This design was run with modified .lib files in place of the original ASAP7 PDK's. Gate delays, capacitances and power were changed (see the excerpt below), so these are not the results of the original ASAP7. The PDK's .lef, .gds and wire RC files are unchanged.

$ cat config.mk
export PLATFORM = asap7
export DESIGN_NAME = int_ctrl
export DESIGN_NICKNAME = d
export VERILOG_FILES = /design/src/rtl/int_ctrl.sv
export SDC_FILE = /design/constraint.sdc
export NUM_CORES = 1
export LEC_CHECK = 0
export ABC_AREA = 1
export BUFFER_PORTS_ARGS = -buffer_cell BUFx2_ASAP7_75t_R
export CORE_ASPECT_RATIO = 0.5
export CORE_MARGIN = 1
export CORE_UTILIZATION = 59
export CORNER = TC
export DETAILED_ROUTE_END_ITERATION = 10
export PLACE_DENSITY = 0.82
export SYNTH_ARGS = -nofsm -noshare
export SYNTH_HDL_FRONTEND = slang
export SYNTH_SLANG_ARGS = --single-unit
export TC_NLDM_LIB_FILES = /design/modified/asap7sc7p5t_AO_RVT_TT_nldm_211120.lib /design/modified/asap7sc7p5t_INVBUF_RVT_TT_nldm_220122.lib /design/modified/asap7sc7p5t_OA_RVT_TT_nldm_211120.lib /design/modified/asap7sc7p5t_SIMPLE_RVT_TT_nldm_211120.lib /design/modified/asap7sc7p5t_SEQ_RVT_TT_nldm_220123.lib
$ cat constraint.sdc
# times in ps, capacitances in fF
create_clock -name clk -period 870 [get_ports clk]
set_input_delay 130.5 -clock clk [delete_from_list [all_inputs] [get_ports clk]]
set_output_delay 130.5 -clock clk [all_outputs]
set_load 2 [all_outputs]
$ cat src/rtl/int_ctrl.sv
// -----------------------------------------------------------------------------
// int_ctrl -- interrupt source block feeding the cop0 hard-interrupt vector.
//
// Collects six asynchronous peripheral IRQ lines plus an internal
// COUNT/COMPARE timer, latches them into a software-visible PENDING register
// (per-bit edge/level selection, write-1-to-clear), masks the result with
// MASK and drives a registered hard_int[5:0] vector.
//
// Register map (word index on addr):
//   0 PENDING  R/W1C  [5:0] = latched sources | (timer_pend << TIMER_LINE)
//   1 MASK     RW     [5:0]
//   2 EDGE     RW     [5:0]  1 = rising-edge source, 0 = level source
//   3 COUNT    RW     free-running 32-bit counter, write loads it
//   4 COMPARE  RW     timer match value, 0 disables, write clears timer_pend
//   5 PRESCALE RW     [7:0], only with INT_CTRL_PRESCALE_EN, else reads 0
//   6-7        reserved, read 0, writes ignored
//
// Optional feature macro: INT_CTRL_PRESCALE_EN
//   Adds an 8-bit PRESCALE register; COUNT then advances once every
//   PRESCALE+1 cycles and the compare match is only evaluated while COUNT
//   holds a freshly updated value.
//
// Ports:
//   clk       system clock, rising edge
//   rst       asynchronous active-high reset
//   irq_in    [5:0] asynchronous peripheral requests, active-high
//   addr      [2:0] register select
//   reg_wr    write strobe, in_data captured on the clock edge
//   reg_rd    read strobe
//   in_data   [31:0] write data
//   out_data  [31:0] read data, combinational, 0 when reg_rd is low
//   hard_int  [5:0] registered interrupt vector to cop0
// -----------------------------------------------------------------------------
module int_ctrl #(
  parameter int SYNC_STAGES = 2,
  parameter int TIMER_LINE  = 5
) (
  input  logic        clk,
  input  logic        rst,
  input  logic [5:0]  irq_in,
  input  logic [2:0]  addr,
  input  logic        reg_wr,
  input  logic        reg_rd,
  input  logic [31:0] in_data,
  output logic [31:0] out_data,
  output logic [5:0]  hard_int
);

  localparam logic [2:0] ADDR_PENDING  = 3'd0;
  localparam logic [2:0] ADDR_MASK     = 3'd1;
  localparam logic [2:0] ADDR_EDGE     = 3'd2;
  localparam logic [2:0] ADDR_COUNT    = 3'd3;
  localparam logic [2:0] ADDR_COMPARE  = 3'd4;
  localparam logic [2:0] ADDR_PRESCALE = 3'd5;

  // Synchronizer chain and edge-detect history
  logic [SYNC_STAGES-1:0][5:0] sync_q;
  logic [5:0]  prev_q;
  logic [5:0]  sync_s;

  // Software-visible state
  logic [5:0]  pending_q;
  logic [5:0]  mask_q;
  logic [5:0]  edge_q;
  logic [31:0] count_q;
  logic [31:0] compare_q;
  logic        timer_pend_q;

  // Write decodes
  logic wr_pending;
  logic wr_mask;
  logic wr_edge;
  logic wr_count;
  logic wr_compare;

  logic [5:0]  set_vec;
  logic [5:0]  clr_vec;
  logic [5:0]  timer_vec;
  logic [5:0]  pending_view;
  logic        match_en;
  logic [31:0] rd_val;

  assign wr_pending = reg_wr && (addr == ADDR_PENDING);
  assign wr_mask    = reg_wr && (addr == ADDR_MASK);
  assign wr_edge    = reg_wr && (addr == ADDR_EDGE);
  assign wr_count   = reg_wr && (addr == ADDR_COUNT);
  assign wr_compare = reg_wr && (addr == ADDR_COMPARE);

  assign sync_s = sync_q[SYNC_STAGES-1];

  // Edge sources fire on a 0->1 of the synchronized line, level sources fire
  // every cycle the line is high (so a clear while still high re-asserts).
  assign set_vec      = (edge_q & sync_s & ~prev_q) | (~edge_q & sync_s);
  assign clr_vec      = wr_pending ? in_data[5:0] : 6'h00;
  assign timer_vec    = timer_pend_q ? (6'b000001 << TIMER_LINE) : 6'h00;
  assign pending_view = pending_q | timer_vec;

  // ---------------------------------------------------------------------------
  // Input synchronizer
  // ---------------------------------------------------------------------------
  // NOTE: the chain and prev sample are reset like any other flop; clearing
  // prev_q means a line held high through reset is seen as a fresh edge.
  always_ff @(posedge clk or posedge rst) begin
    if (rst) begin
      sync_q <= '0;
      prev_q <= '0;
    end else begin
      // NOTE: non-blocking assignments let every stage sample the previous
      // stage's old value, which is what makes this a shift chain.
      sync_q[0] <= irq_in;
      for (int i = 1; i < SYNC_STAGES; i++) begin
        sync_q[i] <= sync_q[i-1];
      end
      prev_q <= sync_s;
    end
  end

  // ---------------------------------------------------------------------------
  // PENDING / MASK / EDGE / hard_int
  // ---------------------------------------------------------------------------
  always_ff @(posedge clk or posedge rst) begin
    if (rst) begin
      pending_q <= '0;
      mask_q    <= '0;
      edge_q    <= '0;
      hard_int  <= '0;
    end else begin
      // A new set beats a simultaneous write-1-to-clear.
      pending_q <= set_vec | (pending_q & ~clr_vec);
      if (wr_mask) mask_q <= in_data[5:0];
      if (wr_edge) edge_q <= in_data[5:0];
      hard_int  <= pending_view & mask_q;
    end
  end

  // ---------------------------------------------------------------------------
  // COUNT / COMPARE timer
  // ---------------------------------------------------------------------------
`ifdef INT_CTRL_PRESCALE_EN
  logic [7:0] prescale_q;
  logic [7:0] div_q;
  logic       tick;
  logic       wr_prescale;
  logic       count_fresh_q;

  assign wr_prescale = reg_wr && (addr == ADDR_PRESCALE);
  assign tick        = (div_q == prescale_q);
  // Only a COUNT value that was just produced may raise a match, otherwise a
  // slow counter would re-raise timer_pend right after software cleared it.
  assign match_en    = count_fresh_q;

  always_ff @(posedge clk or posedge rst) begin
    if (rst) begin
      prescale_q    <= '0;
      div_q         <= '0;
      count_q       <= '0;
      count_fresh_q <= 1'b0;
    end else begin
      if (wr_prescale) prescale_q <= in_data[7:0];

      if (wr_count)  count_q <= in_data;
      else if (tick) count_q <= count_q + 32'd1;

      if (wr_count || wr_prescale || tick) div_q <= '0;
      else                                 div_q <= div_q + 8'd1;

      count_fresh_q <= wr_count || tick;
    end
  end
`else
  assign match_en = 1'b1;

  always_ff @(posedge clk or posedge rst) begin
    if (rst) begin
      count_q <= '0;
    end else if (wr_count) begin
      count_q <= in_data;
    end else begin
      count_q <= count_q + 32'd1;
    end
  end
`endif

  always_ff @(posedge clk or posedge rst) begin
    if (rst) begin
      compare_q    <= '0;
      timer_pend_q <= 1'b0;
    end else begin
      if (wr_compare) compare_q <= in_data;
      // A COMPARE write clears the sticky flag and wins over a match.
      if (wr_compare) begin
        timer_pend_q <= 1'b0;
      end else if (match_en && (compare_q != 32'd0) && (count_q == compare_q)) begin
        timer_pend_q <= 1'b1;
      end
    end
  end

  // ---------------------------------------------------------------------------
  // Read mux (no side effects, shows pre-write values)
  // ---------------------------------------------------------------------------
  always_comb begin
    // NOTE: default first so every path assigns rd_val and no latch is inferred.
    rd_val = '0;
    case (addr)
      ADDR_PENDING:  rd_val[5:0] = pending_view;
      ADDR_MASK:     rd_val[5:0] = mask_q;
      ADDR_EDGE:     rd_val[5:0] = edge_q;
      ADDR_COUNT:    rd_val      = count_q;
      ADDR_COMPARE:  rd_val      = compare_q;
`ifdef INT_CTRL_PRESCALE_EN
      ADDR_PRESCALE: rd_val[7:0] = prescale_q;
`endif
      default:       rd_val      = '0;
    endcase
  end

  assign out_data = reg_rd ? rd_val : 32'd0;

endmodule

$ cat asap7_excerpts/config.mk
# Excerpt of asap7/config.mk
# A value set with ?= is a default, which the design's own settings replace.
export DONT_USE_CELLS          = *x1p*_ASAP7* *xp*_ASAP7*
export DONT_USE_CELLS          += SDF* ICG*
export IO_PLACER_H             ?= M4
export IO_PLACER_V             ?= M5
export MIN_ROUTING_LAYER       ?= M2
export MIN_CLK_ROUTING_LAYER   ?= M4
export MAX_ROUTING_LAYER       ?= M7
$ cat asap7_excerpts/tech.lef
# Excerpt of asap7/lef/asap7_tech_1x_201209.lef
LAYER M2
  TYPE ROUTING ;
  DIRECTION HORIZONTAL ;
  WIDTH 0.018 ;
  PITCH 0.045 0.036 ;
END M2
LAYER M3
  TYPE ROUTING ;
  DIRECTION VERTICAL ;
  PITCH 0.036 ;
  WIDTH 0.018 ;
END M3
LAYER M4
  TYPE ROUTING ;
  DIRECTION HORIZONTAL ;
  PITCH 0.048 ;
  WIDTH 0.024 ;
END M4
LAYER M5
  TYPE ROUTING ;
  DIRECTION VERTICAL ;
  PITCH 0.048 ;
  WIDTH 0.024 ;
END M5
LAYER M6
  TYPE ROUTING ;
  DIRECTION HORIZONTAL ;
  PITCH 0.064 ;
  WIDTH 0.032 ;
END M6
LAYER M7
  TYPE ROUTING ;
  DIRECTION VERTICAL ;
  PITCH 0.064 ;
  WIDTH 0.032 ;
  TYPE ROUTING ;
  DIRECTION VERTICAL ;
END M7
# Excerpt of asap7/lef/asap7sc7p5t_28_R_1x_220121a.lef
SITE asap7sc7p5t
  CLASS CORE ;
  SIZE 0.054 BY 0.270 ;
END asap7sc7p5t
$ cat asap7_excerpts/setRC.tcl
# Excerpt of asap7/setRC.tcl
# kohm/um and fF/um, for estimates until the routed wires are extracted.
set_layer_rc -layer M2 -resistance 4.62311E-02 -capacitance 1.84542E-01
set_layer_rc -layer M3 -resistance 3.63251E-02 -capacitance 1.53955E-01
set_layer_rc -layer M4 -resistance 2.03083E-02 -capacitance 1.89434E-01
set_layer_rc -layer M5 -resistance 1.93005E-02 -capacitance 1.71593E-01
set_layer_rc -layer M6 -resistance 1.18619E-02 -capacitance 1.76146E-01
set_layer_rc -layer M7 -resistance 1.25311E-02 -capacitance 1.47030E-01
set_wire_rc -signal -resistance 3.23151E-02 -capacitance 1.73323E-01
set_wire_rc -clock -resistance 5.13971E-02 -capacitance 1.44549E-01
$ cat asap7_excerpts/modified/cells.lib
/* Modified .lib (not the original ASAP7 values) */
/* An excerpt, not the whole library; the values are the modified ones that the flow read. Cells:
   for some kinds of gate, the type with the most instances after synthesis of run 1. Some cells of
   the worst setup path after layout of run 1 are included. Delay tables are given for some arcs of
   that path, cut to the rows and columns near its slews and loads. Where several tables fit an
   arc's edges, the slowest sets its delay; tables that set no delay on this path are left out.
   Further tables are examples, with their first few index points only. All files have the units and
   conditions of the first. Everything else is left out. */
/* /design/modified/asap7sc7p5t_AO_RVT_TT_nldm_211120.lib (modified) */
library (asap7sc7p5t_AO_RVT_TT_nldm_211120) {
  delay_model : table_lookup;
  capacitive_load_unit (1,ff);
  leakage_power_unit : "1pW";
  time_unit : "1ps";
  voltage_unit : "1V";
  nom_voltage : 0.7;
  lu_table_template (delay_template_7x7_x1) {
    variable_1 : input_net_transition;
    variable_2 : total_output_net_capacitance;
  }
  power_lut_template (power_template_7x7_x1) {
    variable_1 : input_transition_time;
    variable_2 : total_output_net_capacitance;
  }
  cell (AO21x1_ASAP7_75t_R) {
    area : 0.08748;
    leakage_power () {
      value : 46.1065;
    }
    pin (Y) {
      direction : output;
      function : "(A1 * A2) + (B)";
      max_capacitance : 46.08;
      timing () {
        related_pin : "B";
        timing_sense : positive_unate;
        timing_type : combinational;
        when : "(!A1 * A2)";
        cell_rise (delay_template_7x7_x1) {
          index_1 ("5, 10, 20");
          index_2 ("0.72, 1.44, 2.88");
          values ( \
            "10.7261, 13.1322, 17.686", \
            "12.1014, 14.5121, 19.0769", \
            "14.4167, 16.8348, 21.4089" \
          );
        }
      }
      internal_power () {
        related_pin : "B";
        when : "(!A1 * !A2)";
        rise_power (power_template_7x7_x1) {
          index_1 ("5, 10, 20");
          index_2 ("0.72, 1.44");
          values ( \
            "0.119265, 0.124049", \
            "0.114356, 0.11887", \
            "0.109546, 0.11335" \
          );
        }
      }
    }
    pin (A1) {
      direction : input;
      capacitance : 0.700592;
    }
    pin (A2) {
      direction : input;
      capacitance : 0.718225;
    }
    pin (B) {
      direction : input;
      capacitance : 0.719129;
    }
  }
  cell (AO32x1_ASAP7_75t_R) {
    area : 0.11664;
    pin (Y) {
      direction : output;
      function : "(A1 * A2 * A3) + (B1 * B2)";
      max_capacitance : 46.08;
      timing () {
        related_pin : "B2";
        timing_sense : positive_unate;
        timing_type : combinational;
        when : "(A1 * A2 * !A3 * B1)";
        cell_rise (delay_template_7x7_x1) {
          index_1 ("20, 40, 80");
          index_2 ("0.72, 1.44");
          values ( \
            "20.3385, 23.4179", \
            "23.4269, 26.5549", \
            "28.0964, 31.3382" \
          );
        }
      }
    }
    pin (A1) {
      direction : input;
      capacitance : 0.633023;
    }
    pin (A2) {
      direction : input;
      capacitance : 0.525259;
    }
    pin (A3) {
      direction : input;
      capacitance : 0.586312;
    }
    pin (B1) {
      direction : input;
      capacitance : 0.558244;
    }
    pin (B2) {
      direction : input;
      capacitance : 0.505428;
    }
  }
}
/* /design/modified/asap7sc7p5t_INVBUF_RVT_TT_nldm_220122.lib (modified) */
library (asap7sc7p5t_INVBUF_RVT_TT_nldm_211120) {
  lu_table_template (delay_template_7x7_x1) {
    variable_1 : input_net_transition;
    variable_2 : total_output_net_capacitance;
  }
  cell (BUFx2_ASAP7_75t_R) {
    area : 0.0729;
    leakage_power () {
      value : 65.4845;
    }
    pin (Y) {
      direction : output;
      function : "A";
      max_capacitance : 92.16;
      timing () {
        related_pin : "A";
        timing_sense : positive_unate;
        timing_type : combinational;
        cell_rise (delay_template_7x7_x1) {
          index_1 ("10, 20");
          index_2 ("1.44, 2.88");
          values ( \
            "18.5594, 21.7788", \
            "21.7635, 25.0047" \
          );
        }
        cell_fall (delay_template_7x7_x1) {
          index_1 ("5, 10");
          index_2 ("23.04, 46.08, 92.16");
          values ( \
            "54.1878, 90.9492, 164.298", \
            "55.8956, 92.636, 166.008" \
          );
        }
      }
    }
    pin (A) {
      direction : input;
      capacitance : 0.673192;
    }
  }
  cell (INVx1_ASAP7_75t_R) {
    area : 0.04374;
    leakage_power () {
      value : 30.1837;
    }
    pin (Y) {
      direction : output;
      function : "!A";
      max_capacitance : 46.08;
    }
    pin (A) {
      direction : input;
      capacitance : 0.750113;
    }
  }
  cell (INVx2_ASAP7_75t_R) {
    area : 0.05832;
    pin (Y) {
      direction : output;
      function : "!A";
      max_capacitance : 92.16;
      timing () {
        related_pin : "A";
        timing_sense : negative_unate;
        timing_type : combinational;
        cell_rise (delay_template_7x7_x1) {
          index_1 ("40, 80, 160, 320");
          index_2 ("5.76, 11.52, 23.04");
          values ( \
            "26.1425, 37.2242, 58.4485", \
            "35.8143, 50.6369, 72.8294", \
            "49.1272, 69.637, 99.3655", \
            "66.9945, 95.7728, 136.781" \
          );
        }
      }
    }
    pin (A) {
      direction : input;
      capacitance : 1.4433;
    }
  }
}
/* /design/modified/asap7sc7p5t_OA_RVT_TT_nldm_211120.lib (modified) */
library (asap7sc7p5t_OA_RVT_TT_nldm_211120) {
  lu_table_template (delay_template_7x7_x1) {
    variable_1 : input_net_transition;
    variable_2 : total_output_net_capacitance;
  }
  cell (OA21x2_ASAP7_75t_R) {
    area : 0.10206;
    pin (Y) {
      direction : output;
      function : "(A1 * B) + (A2 * B)";
      max_capacitance : 92.16;
      timing () {
        related_pin : "A1";
        timing_sense : positive_unate;
        timing_type : combinational;
        cell_rise (delay_template_7x7_x1) {
          index_1 ("10, 20");
          index_2 ("1.44, 2.88");
          values ( \
            "18.0413, 20.9815", \
            "20.6822, 23.5778" \
          );
        }
      }
    }
    pin (A1) {
      direction : input;
      capacitance : 0.75437;
    }
    pin (A2) {
      direction : input;
      capacitance : 0.795452;
    }
    pin (B) {
      direction : input;
      capacitance : 0.778809;
    }
  }
  cell (OAI21x1_ASAP7_75t_R) {
    area : 0.11664;
    leakage_power () {
      value : 86.8527;
    }
    pin (Y) {
      direction : output;
      function : "(!A1 * !A2) + (!B)";
      max_capacitance : 46.08;
    }
    pin (A1) {
      direction : input;
      capacitance : 1.51286;
    }
    pin (A2) {
      direction : input;
      capacitance : 1.2954;
    }
    pin (B) {
      direction : input;
      capacitance : 1.70094;
    }
  }
}
/* /design/modified/asap7sc7p5t_SIMPLE_RVT_TT_nldm_211120.lib (modified) */
library (asap7sc7p5t_SIMPLE_RVT_TT_nldm_211120) {
  lu_table_template (delay_template_7x7_x1) {
    variable_1 : input_net_transition;
    variable_2 : total_output_net_capacitance;
  }
  power_lut_template (power_template_7x7_x1) {
    variable_1 : input_transition_time;
    variable_2 : total_output_net_capacitance;
  }
  cell (AND3x1_ASAP7_75t_R) {
    area : 0.08748;
    leakage_power () {
      value : 67.5092;
    }
    pin (Y) {
      direction : output;
      function : "(A * B * C)";
      max_capacitance : 46.08;
      timing () {
        related_pin : "A";
        timing_sense : positive_unate;
        timing_type : combinational;
        cell_rise (delay_template_7x7_x1) {
          index_1 ("20, 40, 80");
          index_2 ("11.52, 23.04");
          values ( \
            "71.6568, 117.555", \
            "76.7572, 122.669", \
            "84.017, 129.965" \
          );
        }
      }
      internal_power () {
        related_pin : "C";
        rise_power (power_template_7x7_x1) {
          index_1 ("5, 10, 20");
          index_2 ("0.72, 1.44, 2.88");
          values ( \
            "0.108649, 0.113389, 0.118483", \
            "0.105076, 0.109599, 0.114723", \
            "0.0998092, 0.103912, 0.106458" \
          );
        }
      }
    }
    pin (A) {
      direction : input;
      capacitance : 0.760784;
    }
    pin (B) {
      direction : input;
      capacitance : 0.713389;
    }
    pin (C) {
      direction : input;
      capacitance : 0.712454;
    }
  }
  cell (NAND2x1_ASAP7_75t_R) {
    area : 0.08748;
    leakage_power () {
      value : 38.3189;
    }
    pin (Y) {
      direction : output;
      function : "(!A) + (!B)";
      max_capacitance : 46.08;
      timing () {
        related_pin : "A";
        timing_sense : negative_unate;
        timing_type : combinational;
        cell_rise (delay_template_7x7_x1) {
          index_1 ("5, 10");
          index_2 ("0.72, 1.44");
          values ( \
            "12.5563, 16.143", \
            "14.6319, 18.3363" \
          );
        }
      }
    }
    pin (A) {
      direction : input;
      capacitance : 1.00999;
    }
    pin (B) {
      direction : input;
      capacitance : 1.01014;
    }
  }
  cell (NOR2x1_ASAP7_75t_R) {
    area : 0.08748;
    leakage_power () {
      value : 43.4933;
    }
    pin (Y) {
      direction : output;
      function : "(!A * !B)";
      max_capacitance : 46.08;
      timing () {
        related_pin : "A";
        timing_sense : negative_unate;
        timing_type : combinational;
        cell_rise (delay_template_7x7_x1) {
          index_1 ("5, 10, 20");
          index_2 ("0.72, 1.44");
          values ( \
            "11.8701, 15.4584", \
            "13.7931, 17.4097", \
            "16.8464, 20.8708" \
          );
        }
      }
    }
    pin (A) {
      direction : input;
      capacitance : 1.07146;
    }
    pin (B) {
      direction : input;
      capacitance : 1.08838;
    }
  }
  cell (OR2x2_ASAP7_75t_R) {
    area : 0.08748;
    leakage_power () {
      value : 75.093;
    }
    pin (Y) {
      direction : output;
      function : "(A) + (B)";
      max_capacitance : 92.16;
      timing () {
        related_pin : "A";
        timing_sense : positive_unate;
        timing_type : combinational;
        cell_rise (delay_template_7x7_x1) {
          index_1 ("5, 10");
          index_2 ("1.44, 2.88, 5.76");
          values ( \
            "18.6901, 22.0981, 28.1946", \
            "20.4722, 23.8963, 29.9956" \
          );
        }
      }
    }
    pin (A) {
      direction : input;
      capacitance : 0.653665;
    }
    pin (B) {
      direction : input;
      capacitance : 0.671786;
    }
  }
  cell (TIEHIx1_ASAP7_75t_R) {
    area : 0.04374;
    leakage_power () {
      value : 0.455953;
    }
    pin (H) {
      direction : output;
      function : "1";
    }
  }
  cell (XNOR2x2_ASAP7_75t_R) {
    area : 0.16038;
    leakage_power () {
      value : 111.172;
    }
    pin (Y) {
      direction : output;
      function : "(A * B) + (!A * !B)";
      max_capacitance : 92.16;
      timing () {
        related_pin : "A";
        timing_sense : positive_unate;
        timing_type : combinational;
        when : "B";
        cell_rise (delay_template_7x7_x1) {
          index_1 ("5, 10");
          index_2 ("1.44, 2.88");
          values ( \
            "21.4503, 25.0704", \
            "22.5813, 26.2009" \
          );
        }
      }
    }
    pin (A) {
      direction : input;
      capacitance : 1.13801;
    }
    pin (B) {
      direction : input;
      capacitance : 1.10021;
    }
  }
}
/* /design/modified/asap7sc7p5t_SEQ_RVT_TT_nldm_220123.lib (modified) */
library (asap7sc7p5t_SEQ_RVT_TT_nldm_220123) {
  lu_table_template (delay_template_7x7) {
    variable_1 : input_net_transition;
    variable_2 : total_output_net_capacitance;
  }
  power_lut_template (passive_power_template_7x1) {
    variable_1 : input_transition_time;
  }
  cell (DFFASRHQNx1_ASAP7_75t_R) {
    area : 0.37908;
    leakage_power () {
      value : 141.392;
    }
    pin (QN) {
      direction : output;
      function : "IQN";
      max_capacitance : 46.08;
      timing () {
        related_pin : "CLK";
        timing_sense : non_unate;
        timing_type : rising_edge;
        cell_rise (delay_template_7x7) {
          index_1 ("5, 10");
          index_2 ("0.72, 1.44");
          values ( \
            "64.6204, 71.1555", \
            "66.7935, 73.3265" \
          );
        }
      }
    }
    pin (CLK) {
      direction : input;
      capacitance : 0.518447;
      internal_power () {
        when : "(!D * !RESETN * !SETN * !QN)";
        rise_power (passive_power_template_7x1) {
          index_1 ("5, 10, 20");
          values ( \
            "0.307066, 0.303724, 0.298112" \
          );
        }
      }
    }
    pin (D) {
      direction : input;
      capacitance : 0.62908;
    }
    pin (RESETN) {
      direction : input;
      capacitance : 0.828565;
    }
    pin (SETN) {
      direction : input;
      capacitance : 1.20898;
    }
    ff (IQN,IQNN) {
      clear : "!SETN";
      clocked_on : "CLK";
      next_state : "!D";
      preset : "!RESETN";
    }
  }
}
Results with the modified .lib:
# Word-level counts from Yosys, hierarchy flattened
# Index checks and enable logic that the tools add are counted.
op_classes:
  bitwise: 11
  add_sub_neg: 1
  mux: 8
  n_eq_ne: 5
  n_reduce_logical: 9
op_table:
  columns: ["op", "count"]
  rows:
  - ["$mux W32", 2]
  - ["$pmux W26 S2", 1]
  - ["$add A32 B1 Y32 const B", 1]
  - ["$eq A32 B32 Y1", 1]
  - ["$reduce_bool A32 Y1", 1]
  - ["$and A6 B6 Y6", 5]
  - ["$pmux W6 S5", 1]
  - ["$not A6 Y6", 3]
  - ["$or A6 B6 Y6", 3]
  - ["$mux W6", 2]
  - ["$eq A3 B2 Y1 const B", 2]
  - ["$logic_and A1 B1 Y1", 6]
  - ["$eq A3 B1 Y1 const B", 1]
  - ["$eq A3 B3 Y1 const B", 1]
  - ["$logic_not A3 Y1", 1]
  - ["$mux W1", 2]
  - ["$reduce_bool A2 Y1", 1]
word_totals:
  register_bits: 107
  input_bits: 45
  wordCells: 44
  out_inout_bits: 38

# Depth between registers and ports, before layout
# Gate-level depths: netlist of run 1.
logic_depth:
  ltp_word: 6
  ltp_mapped: 8
  ltp_nobuf: 8

# Worst setup path before layout of run 1
# Ideal clock, no wire load.
synth_timing:
  kind: "in2out"
  from: "in addr[2]"
  to: "out out_data[19]"
  path_buffers: 2
  slack_ps: 450.9
  required_ps: 739.5
  cell_stages: 6
  t_arrival_ps: 288.6
  path_cell_list: "INVx2 > AND3x1 > BUFx2 > BUFx2 > AO32x1 > AND2x2"
synth_via:
  elab_chain_len: 3
  word_cells_on_any_way: 4
  classes_between: "2 x eq/ne; 2 x mux"
synth_rtl:
  columns: ["item", "line", "source"]
  rows:
  - ["start: declaration", "41", "input logic [2:0] addr,"]
  - ["$eq A3 B3 Y1 / $eq A3 B2 Y1 (equally long branches)", "205", "case (addr)"]
  - ["$pmux W26 S2 *", "205", null]
  - ["$mux W32 *", "218", "assign out_data = reg_rd ? rd_val : 32'd0;"]
  - ["end: declaration", "45", "output logic [31:0] out_data,"]
# Mark *: on every way between the ends. The rest lies on a longest branch, timed or not.

# Worst setup path in the final report of run 1
layout_timing:
  from: "in addr[2]"
  to: "out out_data[3]"
layout_via:
  elab_chain_len: 3
  word_cells_on_any_way: 7
  classes_between: "4 x eq/ne; 2 x mux; 1 x reduce/logical"
layout_rtl:
  columns: ["item", "line"]
  rows:
  - ["$eq A3 B3 Y1 (tied with other cells)", "205"]
  - ["$pmux W6 S5 *", "205"]
  - ["$mux W32 *", "218"]
# Marks and branches as above.

# Cells and area after synthesis of run 1, for the excerpt's cell types
synth_cells_by_type:
  columns: ["cell", "count", "total_area_um2"]
  rows:
  - ["INVx1", 116, 5.074]
  - ["DFFASRHQNx1", 107, 40.562]
  - ["AND3x1", 85, 7.436]
  - ["AO21x1", 74, 6.474]
  - ["NOR2x1", 54, 4.724]
  - ["NAND2x1", 43, 3.762]
  - ["AO32x1", 41, 4.782]
  - ["BUFx2", 32, 2.333]
  - ["XNOR2x2", 23, 3.689]
  - ["OAI21x1", 23, 2.683]
  - ["OA21x2", 11, 1.123]
  - ["OR2x2", 4, 0.350]
  - ["INVx2", 2, 0.117]
  - ["TIEHIx1", 1, 0.044]
  - ["types not in the excerpt (16)", 102, 12.787]
  - ["all cells", 718, 95.936]

# Slew, load and delay along the final worst setup path of run 1
# Extracted parasitics: loads include the wires, and delays are computed at the effective capacitance, not at the whole load.
layout_launch:
  kind: "in2out"
  port_arrival_ps: 130.5
layout_arcs:
  columns: ["cell", "pins", "edge_in_out", "wire_delay_in_ps", "in_slew_ps", "output_load_fF", "arc_delay_ps"]
  rows:
  - ["BUFx2", "A to Y", "fall to fall", 0.1, 0.3, 27.65, 51.8]
  - ["INVx2", "A to Y", "fall to rise", 3.8, 108.9, 6.88, 43.6]
  - ["AND3x1", "A to Y", "rise to rise", 0.6, 53.5, 19.70, 107.7]
  - ["BUFx3", "A to Y", "rise to rise", 0.7, 191.2, 20.12, 65.9]
  - ["AO32x1", "B2 to Y", "rise to rise", 2.2, 70.1, 0.91, 27.7]
  - ["AO21x1", "B to Y", "rise to rise", 0.1, 13.1, 0.96, 13.6]
  - ["OA21x2", "A1 to Y", "rise to rise", 0.1, 11.9, 1.38, 18.3]
  - ["BUFx2", "A to Y", "rise to rise", 0.3, 11.6, 2.26, 20.8]
layout_path_end:
  t_arrival_ps: 488.1
  required_ps: 739.5
  slack_ps: 251.4

Results with the modified .lib:
==> summary.log, run 1 <==
[timing] actual slew at the worst max-slew pin 277 ps
[timing] number of setup violations in the final report 0
[setup_path] critical path arrival 488 ps
[synth] distinct cell type count of the synthesized netlist 30
[timing] Clock Skew 6.31 ps
[setup_path] launching instance or port of the critical path addr[2]
[clock_network] master cell of the clock root buffer BUFx4
[clock_network] CTS sink count 107
[setup_path] classification of the worst setup path in2out
[final_layout] layout net count 932
[routing] remaining antenna violation count after routing 0
[timing] Period minus WS final 619 ps
[routing] total wirelength of the detailed-routed design 2150 um
[setup_path] highest fanout seen on the critical path 35
[synth] number of flip-flops and latches in the synthesized netlist 107
[timing] maximum achievable frequency 1620 MHz
[final_layout] final core utilization 0.678
[floorplan] core footprint 160 um2
[final_layout] most frequent cells in the layout 115 x INVx1, 107 x DFFASRHQNx1, 107 x TIEHIx1
[placed_design] count of buffers from port buffering 82
[placed_design] weighted congestion reported at the end of routability-driven placement 0.641
[clock_network] CTS Buf Count 9
[routing] first-pass iteration count of the detailed router 4
[floorplan] overall die height 11.0 um
[setup_path] endpoint class of the critical path output port
[timing] Final Hold Violating Endpoints 0
[power] Cell Pwr Density 4590 nW/um2
[synth] top cells by area in the synthesized netlist DFFASRHQNx1 42%, AND3x1 7.8%, AO21x1 6.7%, INVx1 5.3%, AO32x1 5.0%
[routing] routed length per instance 2.25 um
[floorplan] die width 20.0 um
[synth] Ys Warns 1
[setup_path] start of the worst register-to-register path count_q[0]
[final_layout] number of antenna repair diodes 0
[clock_network] post-CTS setup-driven buffer insertion count 0
[routing] violation count after the first detailed-route iteration 199
[final_layout] fraction of final layout cells sized beyond drive strength 1 0.228
[clock_network] cts-stage hold buffer count 0
[routing] DRC Markers 0
[placed_design] post-detailed-placement half-perimeter wirelength 1550 um
[power] peak ir drop on the vdd network 1.55 mV
[grt] first-pass GRT wire length 3380 um
[clock_network] Max H-tree Level 3
[synth] fraction of post-synthesis cell area in the top cell type by area 0.423
[timing] Pins Over Slew Limit 0
[hold_path] origin of the worst min-delay path irq_in[4]
[routing] WL M4 334 um
[routing] vias per cell 7.57
[run_status] outcome completed
[floorplan] number of ports placed on the die boundary 83
[synth] summed instance area of the synthesized netlist 95.9 um2
[setup_path] Worst Path Required 740 ps
[floorplan] number of core rows 33
[hold_path] path class of the lowest-slack min-delay path in2reg
[clock_network] maximum buffer depth of the clock tree 2
[routing] M2 WL 748 um
[run] Max-Cap Viols 0
[final_layout] leading cell type in the layout, fill and taps excluded INVx1
[grt] number of global-route vias before repair 6603
[timing] accumulated negative setup slack 0 ps
[grt] maximum number of pins on one net before global-route repair 66
[synth] cells after synthesis 718
[final_layout] area added between synthesis and finish 13.3%
[routing] routed via count 7252
[clock_network] Worst-path clk slew 42 ps
[synth] dominant cell type by area after synthesis DFFASRHQNx1
[timing] RSZ-0062 raised after global routing false
[grt] GRT Resource Usage Total 0.120
[clock_network] cells resized by post-CTS repair 0
[clock_network] insertion delay to the later sink of the worst-skew pair 72 ps
[timing] final critical-path share of the clock period 0.711
[floorplan] die outline area 221 um2
[grt] remaining global-route overflow 0
[clock_network] CTS tree done
[power] Static Leak 0.0372 uW
[timing] remaining max-slew budget at the tightest pin 0.134
[routing] Detail Route M3 WL 1000 um
[floorplan] Initial Util 0.599
[setup_path] crit path launch type primary input
[synth] mean cell area of the mapped netlist 0.134 um2
[synth] share of synthesized area occupied by flip-flops and latches 0.423
[path summary, 6_finish.rpt]
check                         endpoint  slack, ps  cells after the start
min in group asynchronous    mask_q[5]         67                      2
hold / removal               sync_q[4]         42                      1
setup / recovery           out_data[3]        251                      8
setup reg to reg           count_q[21]        512                      7
hold reg to reg              sync_s[3]         56                      1
max in group asynchronous  count_q[18]        629                      3
[logic make-up (layout without fill, tap and decap cells)]
group	Yosys count	count (layout)	synth area share
AO/OA/AOI/OAI	180	180	0.204
XOR/XNOR	33	33	0.0558
buffers and inverters	153	221	0.0830
flip-flops	107	107	0.423
other	1	107	0.000456
AND/OR/NAND/NOR	244	244	0.234
[synthesized netlist by cell type]
library cell and count:
AND2x2 36, AND2x4 3, AND3x1 85, AND3x2 1, AND3x4 2, AND4x1 7, AO21x1 74, AO31x2 5
AO32x1 41, AOI211x1 1, AOI21x1 16, AOI22x1 9, BUFx12f 1, BUFx2 32, BUFx3 2, DFFASRHQNx1 107
INVx1 116, INVx2 2, NAND2x1 43, NAND2x2 5, NAND3x1 3, NOR2x1 54, NOR2x2 1, OA21x2 11
OAI21x1 23, OR2x2 4, TIEHIx1 1, XNOR2x2 23, XOR2x1 4, XOR2x2 6
[final cells by class]
class | instances | area [um2]
inverters | 118 | 5.22
tie cells | 107 | 4.68
well taps | 66 | 1.92
flip-flops and latches | 107 | 40.6
clock inverters | 5 | 1.05
clock buffers | 11 | 1.43
multi-input cells | 457 | 47.4
fillers | 863 | 51.6
repair buffers | 87 | 6.42
[state kept, by name (all words and copies together) (netlist names)]
signal,cells
mask_q,6
count_q,32
pending_q,6
timer_pend_q,1
sync_q,6
hard_int,6
prev_q,6
sync_s,6
compare_q,32
edge_q,6
[power breakdown]
| group | total, uW | switching (uW) | internal (uW) |
|---|---|---|---|
| combinational | 184 | 93.9 | 89.6 |
| sequential | 214 | 36.1 | 178 |
| clock | 101 | 62.2 | 38.3 |
[worst max-delay path, cell delays in order]
cell and delay (ps):
BUFx2 52, INVx2 44, AND3x1 108, BUFx3 66, AO32x1 28, AO21x1 14, OA21x2 18, BUFx2 21
[per-layer routing]
metal,global-route usage,share of wire,up-vias
M7,0,0,-
M6,0,0,0
M5,0.0245,0.030,0
M4,0.0364,0.16,78
M3,0.232,0.47,659
M2,0.296,0.35,3903
M1,-,-,2612
[through the flow]
stage | hold slack, ps | setup slack, ps | total power [uW] | instance area (um2) | std cells
after floorplan | 58.4 | 446 | 371 | 101 | 824
after CTS | 43.6 | 255 | 497 | 109 | 958
final | 41.7 | 251 | 498 | 109 | 958
after detailed placement | 58.7 | 256 | 400 | 106 | 942
after global placement | 58.6 | 262 | 398 | 106 | 942
after global routing | 39.0 | 235 | 511 | 109 | 958
No activity file was read; power rests on OpenSTA's default activity.
==> run 2: changes to the inputs <==
--- a/config.mk
+++ b/config.mk
@@ -9,10 +9,10 @@
 export BUFFER_PORTS_ARGS = -buffer_cell BUFx2_ASAP7_75t_R
 export CORE_ASPECT_RATIO = 0.5
 export CORE_MARGIN = 1
-export CORE_UTILIZATION = 59
+export CORE_UTILIZATION = 54
 export CORNER = TC
 export DETAILED_ROUTE_END_ITERATION = 10
-export PLACE_DENSITY = 0.82
+export PLACE_DENSITY = 0.79
 export SYNTH_ARGS = -nofsm -noshare
 export SYNTH_HDL_FRONTEND = slang
 export SYNTH_SLANG_ARGS = --single-unit
==> constraint.sdc (replaced) <==
# times in ps, capacitances in fF
create_clock -name clk -period 538 [get_ports clk]
set_input_delay 80.7 -clock clk [delete_from_list [all_inputs] [get_ports clk]]
set_output_delay 80.7 -clock clk [all_outputs]
set_load 2 [all_outputs]
Results with the modified .lib:
==> run 2 against run 1 <==
Effect of this change:
- utilization shrank 4.3 points
- via count grew 1.2%
- routed wire length rose by 1.9%
- die area up 7.9%
- clock power is 88% higher
- sequential cell count unchanged
- design area increased by 0.91%
- first-iteration DRC count shrank 7.5%
- register-to-register slack got worse by 330 ps
- setup slack worse by 100 ps
- total power up 68%
- largest cell class unchanged
- highest routed layer unchanged
==> summary.log, run 2 (synthesis gave the netlist of run 1 again) <==
[timing] Period minus WS final 388 ps
[clock_network] CTS Buf Count 9
[grt] maximum number of pins on one net before global-route repair 58
[routing] first-pass iteration count of the detailed router 4
[floorplan] overall die height 11.4 um
[run_status] outcome completed
[final_layout] area added between synthesis and finish 14.3%
[clock_network] CTS sink count 107
[floorplan] die width 20.8 um
[routing] vias per cell 7.58
[final_layout] number of antenna repair diodes 0
[placed_design] count of buffers from port buffering 82
[floorplan] core footprint 173 um2
[setup_path] Worst Path Required 457 ps
[run] Max-Cap Viols 0
[floorplan] number of core rows 34
[clock_network] CTS tree done
[setup_path] highest fanout seen on the critical path 5
[routing] total wirelength of the detailed-routed design 2190 um
[setup_path] classification of the worst setup path reg2out
[routing] remaining antenna violation count after routing 0
[final_layout] top flop regs compare_q (32), count_q (32)
[setup_path] crit path launch type register
[final_layout] fill cell instance count of the final layout 911
[timing] accumulated negative setup slack 0 ps
[grt] number of global-route vias before repair 6516
[final_layout] fraction of final layout cells sized beyond drive strength 1 0.234
[setup_path] worst reg-to-reg path cell count 7
[grt] first-pass GRT wire length 3400 um
[grt] remaining global-route overflow 0
[timing] maximum achievable frequency 2570 MHz
[floorplan] die outline area 238 um2
[timing] number of setup violations in the final report 0
[clock_network] Worst-path clk slew 34 ps
[timing] RSZ-0062 raised after global routing false
[floorplan] Initial Util 0.556
[timing] remaining max-slew budget at the tightest pin 0.322
[hold_path] Hold Path Depth 2
[routing] violation count after the first detailed-route iteration 184
[setup_path] critical path arrival 308 ps
[timing] Pins Over Slew Limit 0
[grt] GRT Resource Usage Total 0.112
[clock_network] post-CTS setup-driven buffer insertion count 0
[power] peak ir drop on the vdd network 2.83 mV
[placed_design] post-detailed-placement half-perimeter wirelength 1570 um
[clock_network] insertion delay to the later sink of the worst-skew pair 73 ps
[timing] final critical-path share of the clock period 0.722
[timing] actual slew at the worst max-slew pin 217 ps
[setup_path] r2r setup slk 182 ps
[placed_design] Worst Setup Slack post-DPL 112 ps
[setup_path] endpoint class of the critical path output port
[clock_network] Max H-tree Level 3
[clock_network] master cell of the clock root buffer BUFx4
[routing] DRC Markers 0
[power] Static Leak 0.0381 uW
[timing] least setup slack across all paths after layout 150 ps
[placed_design] weighted congestion reported at the end of routability-driven placement 0.640
[timing] Final Hold Violating Endpoints 0
[routing] routed via count 7340
[final_layout] leading cell type in the layout, fill and taps excluded INVx1
[final_layout] most frequent cells in the layout 115 x INVx1, 107 x DFFASRHQNx1, 107 x TIEHIx1
[routing] routed length per instance 2.27 um
[timing] Clock Skew 7.46 ps
[hold_path] path class of the lowest-slack min-delay path in2reg
[clock_network] maximum buffer depth of the clock tree 2
[final_layout] layout net count 941
[power] Cell Pwr Density 7620 nW/um2
[clock_network] cells resized by post-CTS repair 0
[floorplan] number of ports placed on the die boundary 83
run 2: what timing repair did:
action | 4_1_cts | 5_1_grt
endpoints found under the setup margin | 0 | 0
hold buffers | 6 | 0
hold endpoints to repair | 6 | 0
run 2: worst paths after layout:
path,start,to
worst max-delay path,count_q[0],out_data[0]
worst min-delay path,irq_in[3],sync_q[3]
worst max register to register,count_q[0],count_q[21]
worst min register to register,sync_q[3],sync_s[3]
max in group asynchronous,rst,count_q[12]
min in group asynchronous,rst,sync_s[1]
run 2: area by class of cell:
class	instances	area [um2]	area share
multi-input cells	457	47.4	0.432
flip-flops and latches	107	40.6	0.370
repair buffers	96	7.23	0.0660
inverters	118	5.22	0.0476
tie cells	107	4.68	0.0427
clock buffers	14	2.48	0.0226
well taps	68	1.98	0.0181
clock inverters	1	0.117	0.00106
run 2: where the power goes:
group / leakage [uW] / total, uW / internal [uW] / switching [uW]
Combinational: 0.0272 / 299 / 146 / 152
Sequential: 0.00916 / 347 / 289 / 58.0
Clock: 0.00178 / 190 / 101 / 89.5
run 2: metrics by stage:
stage	util	hold WS [ps]	power, uW	instances	area, um2
detailed placement	0.618	59.1	648	947	107
floorplan	-	58.4	600	824	101
global placement	0.618	58.4	645	947	107
finish	0.636	14.8	835	968	110
CTS	0.636	14.8	833	968	110
global route	0.636	11.0	856	968	110
run 2: routing by layer:
layer,vias up,wire [um],global-route usage
M7,-,0,0
M6,0,0,0
M5,0,68,0.0258
M4,81,338,0.0381
M3,649,1010,0.209
M2,3982,774,0.279
M1,2628,-,-
run 2: worst max-delay path, stage by stage (launching register included):
cell and delay (ps):
DFFASRHQNx1 116, INVx1 28, AO32x1 32, AO21x1 19, OA21x2 19, BUFx2 21
==> run 3: changes to the inputs <==
--- a/config.mk
+++ b/config.mk
@@ -9,10 +9,10 @@
 export BUFFER_PORTS_ARGS = -buffer_cell BUFx2_ASAP7_75t_R
 export CORE_ASPECT_RATIO = 0.5
 export CORE_MARGIN = 1
-export CORE_UTILIZATION = 54
+export CORE_UTILIZATION = 59
 export CORNER = TC
 export DETAILED_ROUTE_END_ITERATION = 10
-export PLACE_DENSITY = 0.79
+export PLACE_DENSITY = 0.82
 export SYNTH_ARGS = -nofsm -noshare
 export SYNTH_HDL_FRONTEND = slang
 export SYNTH_SLANG_ARGS = --single-unit
==> constraint.sdc (replaced) <==
# times in ps, capacitances in fF
create_clock -name clk -period 370 [get_ports clk]
set_input_delay 55.5 -clock clk [delete_from_list [all_inputs] [get_ports clk]]
set_output_delay 55.5 -clock clk [all_outputs]
set_load 2 [all_outputs]
Results with the modified .lib:
==> run 3 against run 2 <==
Effect of this change:
- sequential cell count stayed put
- clock power is 11% higher
- register-to-register slack worse by 150 ps
- utilization is 6.5 points higher
- clock skew is 0.24 ps higher
- final cell count is 4.4% higher
- sequential share of layout area is 0.84 points lower
- non-clock buffer count is 44 higher
- routed wire length is 1.3% higher
- global-route usage is 1.0 points higher
- critical path depth is 1 lower
- combinational power is 49% higher
==> summary.log, run 3 (synthesis gave the netlist of run 1 again) <==
[grt] remaining global-route overflow 0
[routing] vias per cell 7.50
[timing] Clock Skew 7.71 ps
[setup_path] r2r setup slk 34 ps
[routing] DRC Markers 0
[timing] maximum achievable frequency 2830 MHz
[timing] final critical-path share of the clock period 0.956
[routing] first-pass iteration count of the detailed router 4
[final_layout] fill cell instance count of the final layout 865
[clock_network] Max H-tree Level 3
[final_layout] most frequent cells in the layout 126 x BUFx2, 115 x INVx1, 107 x DFFASRHQNx1, 107 x TIEHIx1, 85 x AND3x1
[final_layout] final core utilization 0.700
[clock_network] master cell of the clock root buffer BUFx4
[routing] Detail Route M3 WL 1040 um
[floorplan] number of ports placed on the die boundary 83
[final_layout] top flop regs compare_q (32), count_q (32)
[setup_path] Worst Path Required 315 ps
[placed_design] count of buffers from port buffering 82
[setup_path] CP max-delay cell DFFASRHQNx1
[power] Static Leak 0.0393 uW
[timing] accumulated negative setup slack 0 ps
[setup_path] start of the worst register-to-register path count_q[1]
[timing] actual slew at the worst max-slew pin 225 ps
[timing] RSZ-0062 raised after global routing false
[routing] violation count after the first detailed-route iteration 236
[run_status] outcome completed
[timing] Worst Hold Margin 1.71 ps
[clock_network] Worst-path clk slew 40 ps
[run] Max-Cap Viols 0
[routing] remaining antenna violation count after routing 0
[placed_design] Worst Setup Slack post-DPL 42.3 ps
[floorplan] overall die height 11.0 um
[timing] Period minus WS final 354 ps
[final_layout] number of antenna repair diodes 0
[setup_path] classification of the worst setup path reg2out
[placed_design] weighted congestion reported at the end of routability-driven placement 0.632
[final_layout] fraction of final layout cells sized beyond drive strength 1 0.271
[final_layout] area added between synthesis and finish 16.9%
[clock_network] CTS Buf Count 9
[final_layout] leading cell type in the layout, fill and taps excluded BUFx2
[clock_network] CTS tree done
[setup_path] worst reg-to-reg path cell count 6
[clock_network] post-CTS setup-driven buffer insertion count 0
[timing] number of setup violations in the final report 0
[grt] GRT Resource Usage Total 0.122
[final_layout] layout net count 985
[floorplan] die width 20.0 um
[grt] number of global-route vias before repair 6749
[timing] Pins Over Slew Limit 0
[setup_path] endpoint of the most critical register-to-register path count_q[27]
[power] Cell Pwr Density 10300 nW/um2
[power] peak ir drop on the vdd network 3.28 mV
[clock_network] CTS sink count 107
[setup_path] critical path arrival 298 ps
[setup_path] delay contributed by the slowest stage of the critical path 109 ps
[routing] routed length per instance 2.20 um
[floorplan] die outline area 221 um2
[final_layout] post-route design area 112 um2
[placed_design] post-place instance area 107 um2
[floorplan] number of core rows 33
[grt] first-pass GRT wire length 3480 um
[routing] routed via count 7582
[grt] maximum number of pins on one net before global-route repair 51
[clock_network] maximum buffer depth of the clock tree 2
[clock_network] cells resized by post-CTS repair 0
[routing] WL M4 348 um
[setup_path] cell breakdown of the critical path INVx1, AO32x1, AND2x2, BUFx2
[timing] Final Hold Violating Endpoints 0
[routing] total wirelength of the detailed-routed design 2220 um
[hold_path] path class of the lowest-slack min-delay path in2async
[timing] remaining max-slew budget at the tightest pin 0.297
[setup_path] highest fanout seen on the critical path 5
[floorplan] core footprint 160 um2
[timing] least setup slack across all paths after layout 16.1 ps
[setup_path] crit path launch type register
[setup_path] endpoint class of the critical path output port
[routing] M2 WL 778 um
[clock_network] insertion delay to the later sink of the worst-skew pair 74 ps
[placed_design] post-detailed-placement half-perimeter wirelength 1630 um
[floorplan] Initial Util 0.599
-- run 3: changes by cell type in the layout (fill, tap and decap cells not counted), sizes merged --
| cell | previous run | this run |
|---|---|---|
| INV | 119 | 124 |
| BUF | 110 | 150 |
-- run 3: layout make-up --
type | count | area [um2] | share of cell area
multi-input combinational | 457 | 47.4 | 0.422
sequential | 107 | 40.6 | 0.362
timing repair buffer | 140 | 10.7 | 0.0955
inverter | 118 | 5.22 | 0.0465
tie | 107 | 4.68 | 0.0417
tap | 66 | 1.92 | 0.0172
clock buffer | 10 | 0.991 | 0.00884
clock inverter | 6 | 0.729 | 0.00650
-- run 3: how the worst max path moves through the flow --
stage | cells after the start | slack [ps] | to | startpoint
5_1_grt | 6 | 9 | out_data[0] | count_q[0]
2_1_floorplan | 1 | 21 | compare_q[0] | rst
6_report | 4 | 16 | out_data[8] | count_q[8]
3_5_place_dp | 6 | 42 | count_q[27] | count_q[1]
3_3_place_gp | 6 | 49 | count_q[27] | count_q[1]
4_1_cts | 6 | 18 | out_data[0] | count_q[0]
-- run 3: routing by layer --
layer / vias to the layer above / part of all wire / track usage
M1: 2718 / - / -
M2: 4054 / 0.35 / 0.310
M3: 742 / 0.47 / 0.236
M4: 68 / 0.16 / 0.0317
M5: 0 / 0.023 / 0.0205
M6: 0 / 0 / 0
M7: - / 0 / 0
-- run 3: repair_timing --
| action | 4_1_cts | 5_1_grt |
|---|---|---|
| hold buffers | 35 | 8 |
| setup endpoints to repair | 0 | 0 |
| hold endpoints to repair | 29 | 9 |
-- run 3: report_power, final --
| part | switching [uW] | internal (uW) |
|---|---|---|
| Combinational | 226 | 220 |
| Clock | 148 | 63.4 |
| Sequential | 84.0 | 419 |
-- run 3: critical path, delay by kind of cell (launching register included) --
| kind | cells | cell delay, ps |
|---|---|---|
| flops | 1 | 109 |
| simple gates | 1 | 22 |
| buf+inv | 2 | 65 |
| compound gates | 1 | 31 |
-- run 3: through the flow --
stage | power (uW) | cells
global route | 1190 | 1011
detailed placement | 947 | 952
global placement | 942 | 952
finish | 1160 | 1011
floorplan | 873 | 824
CTS | 1150 | 1003
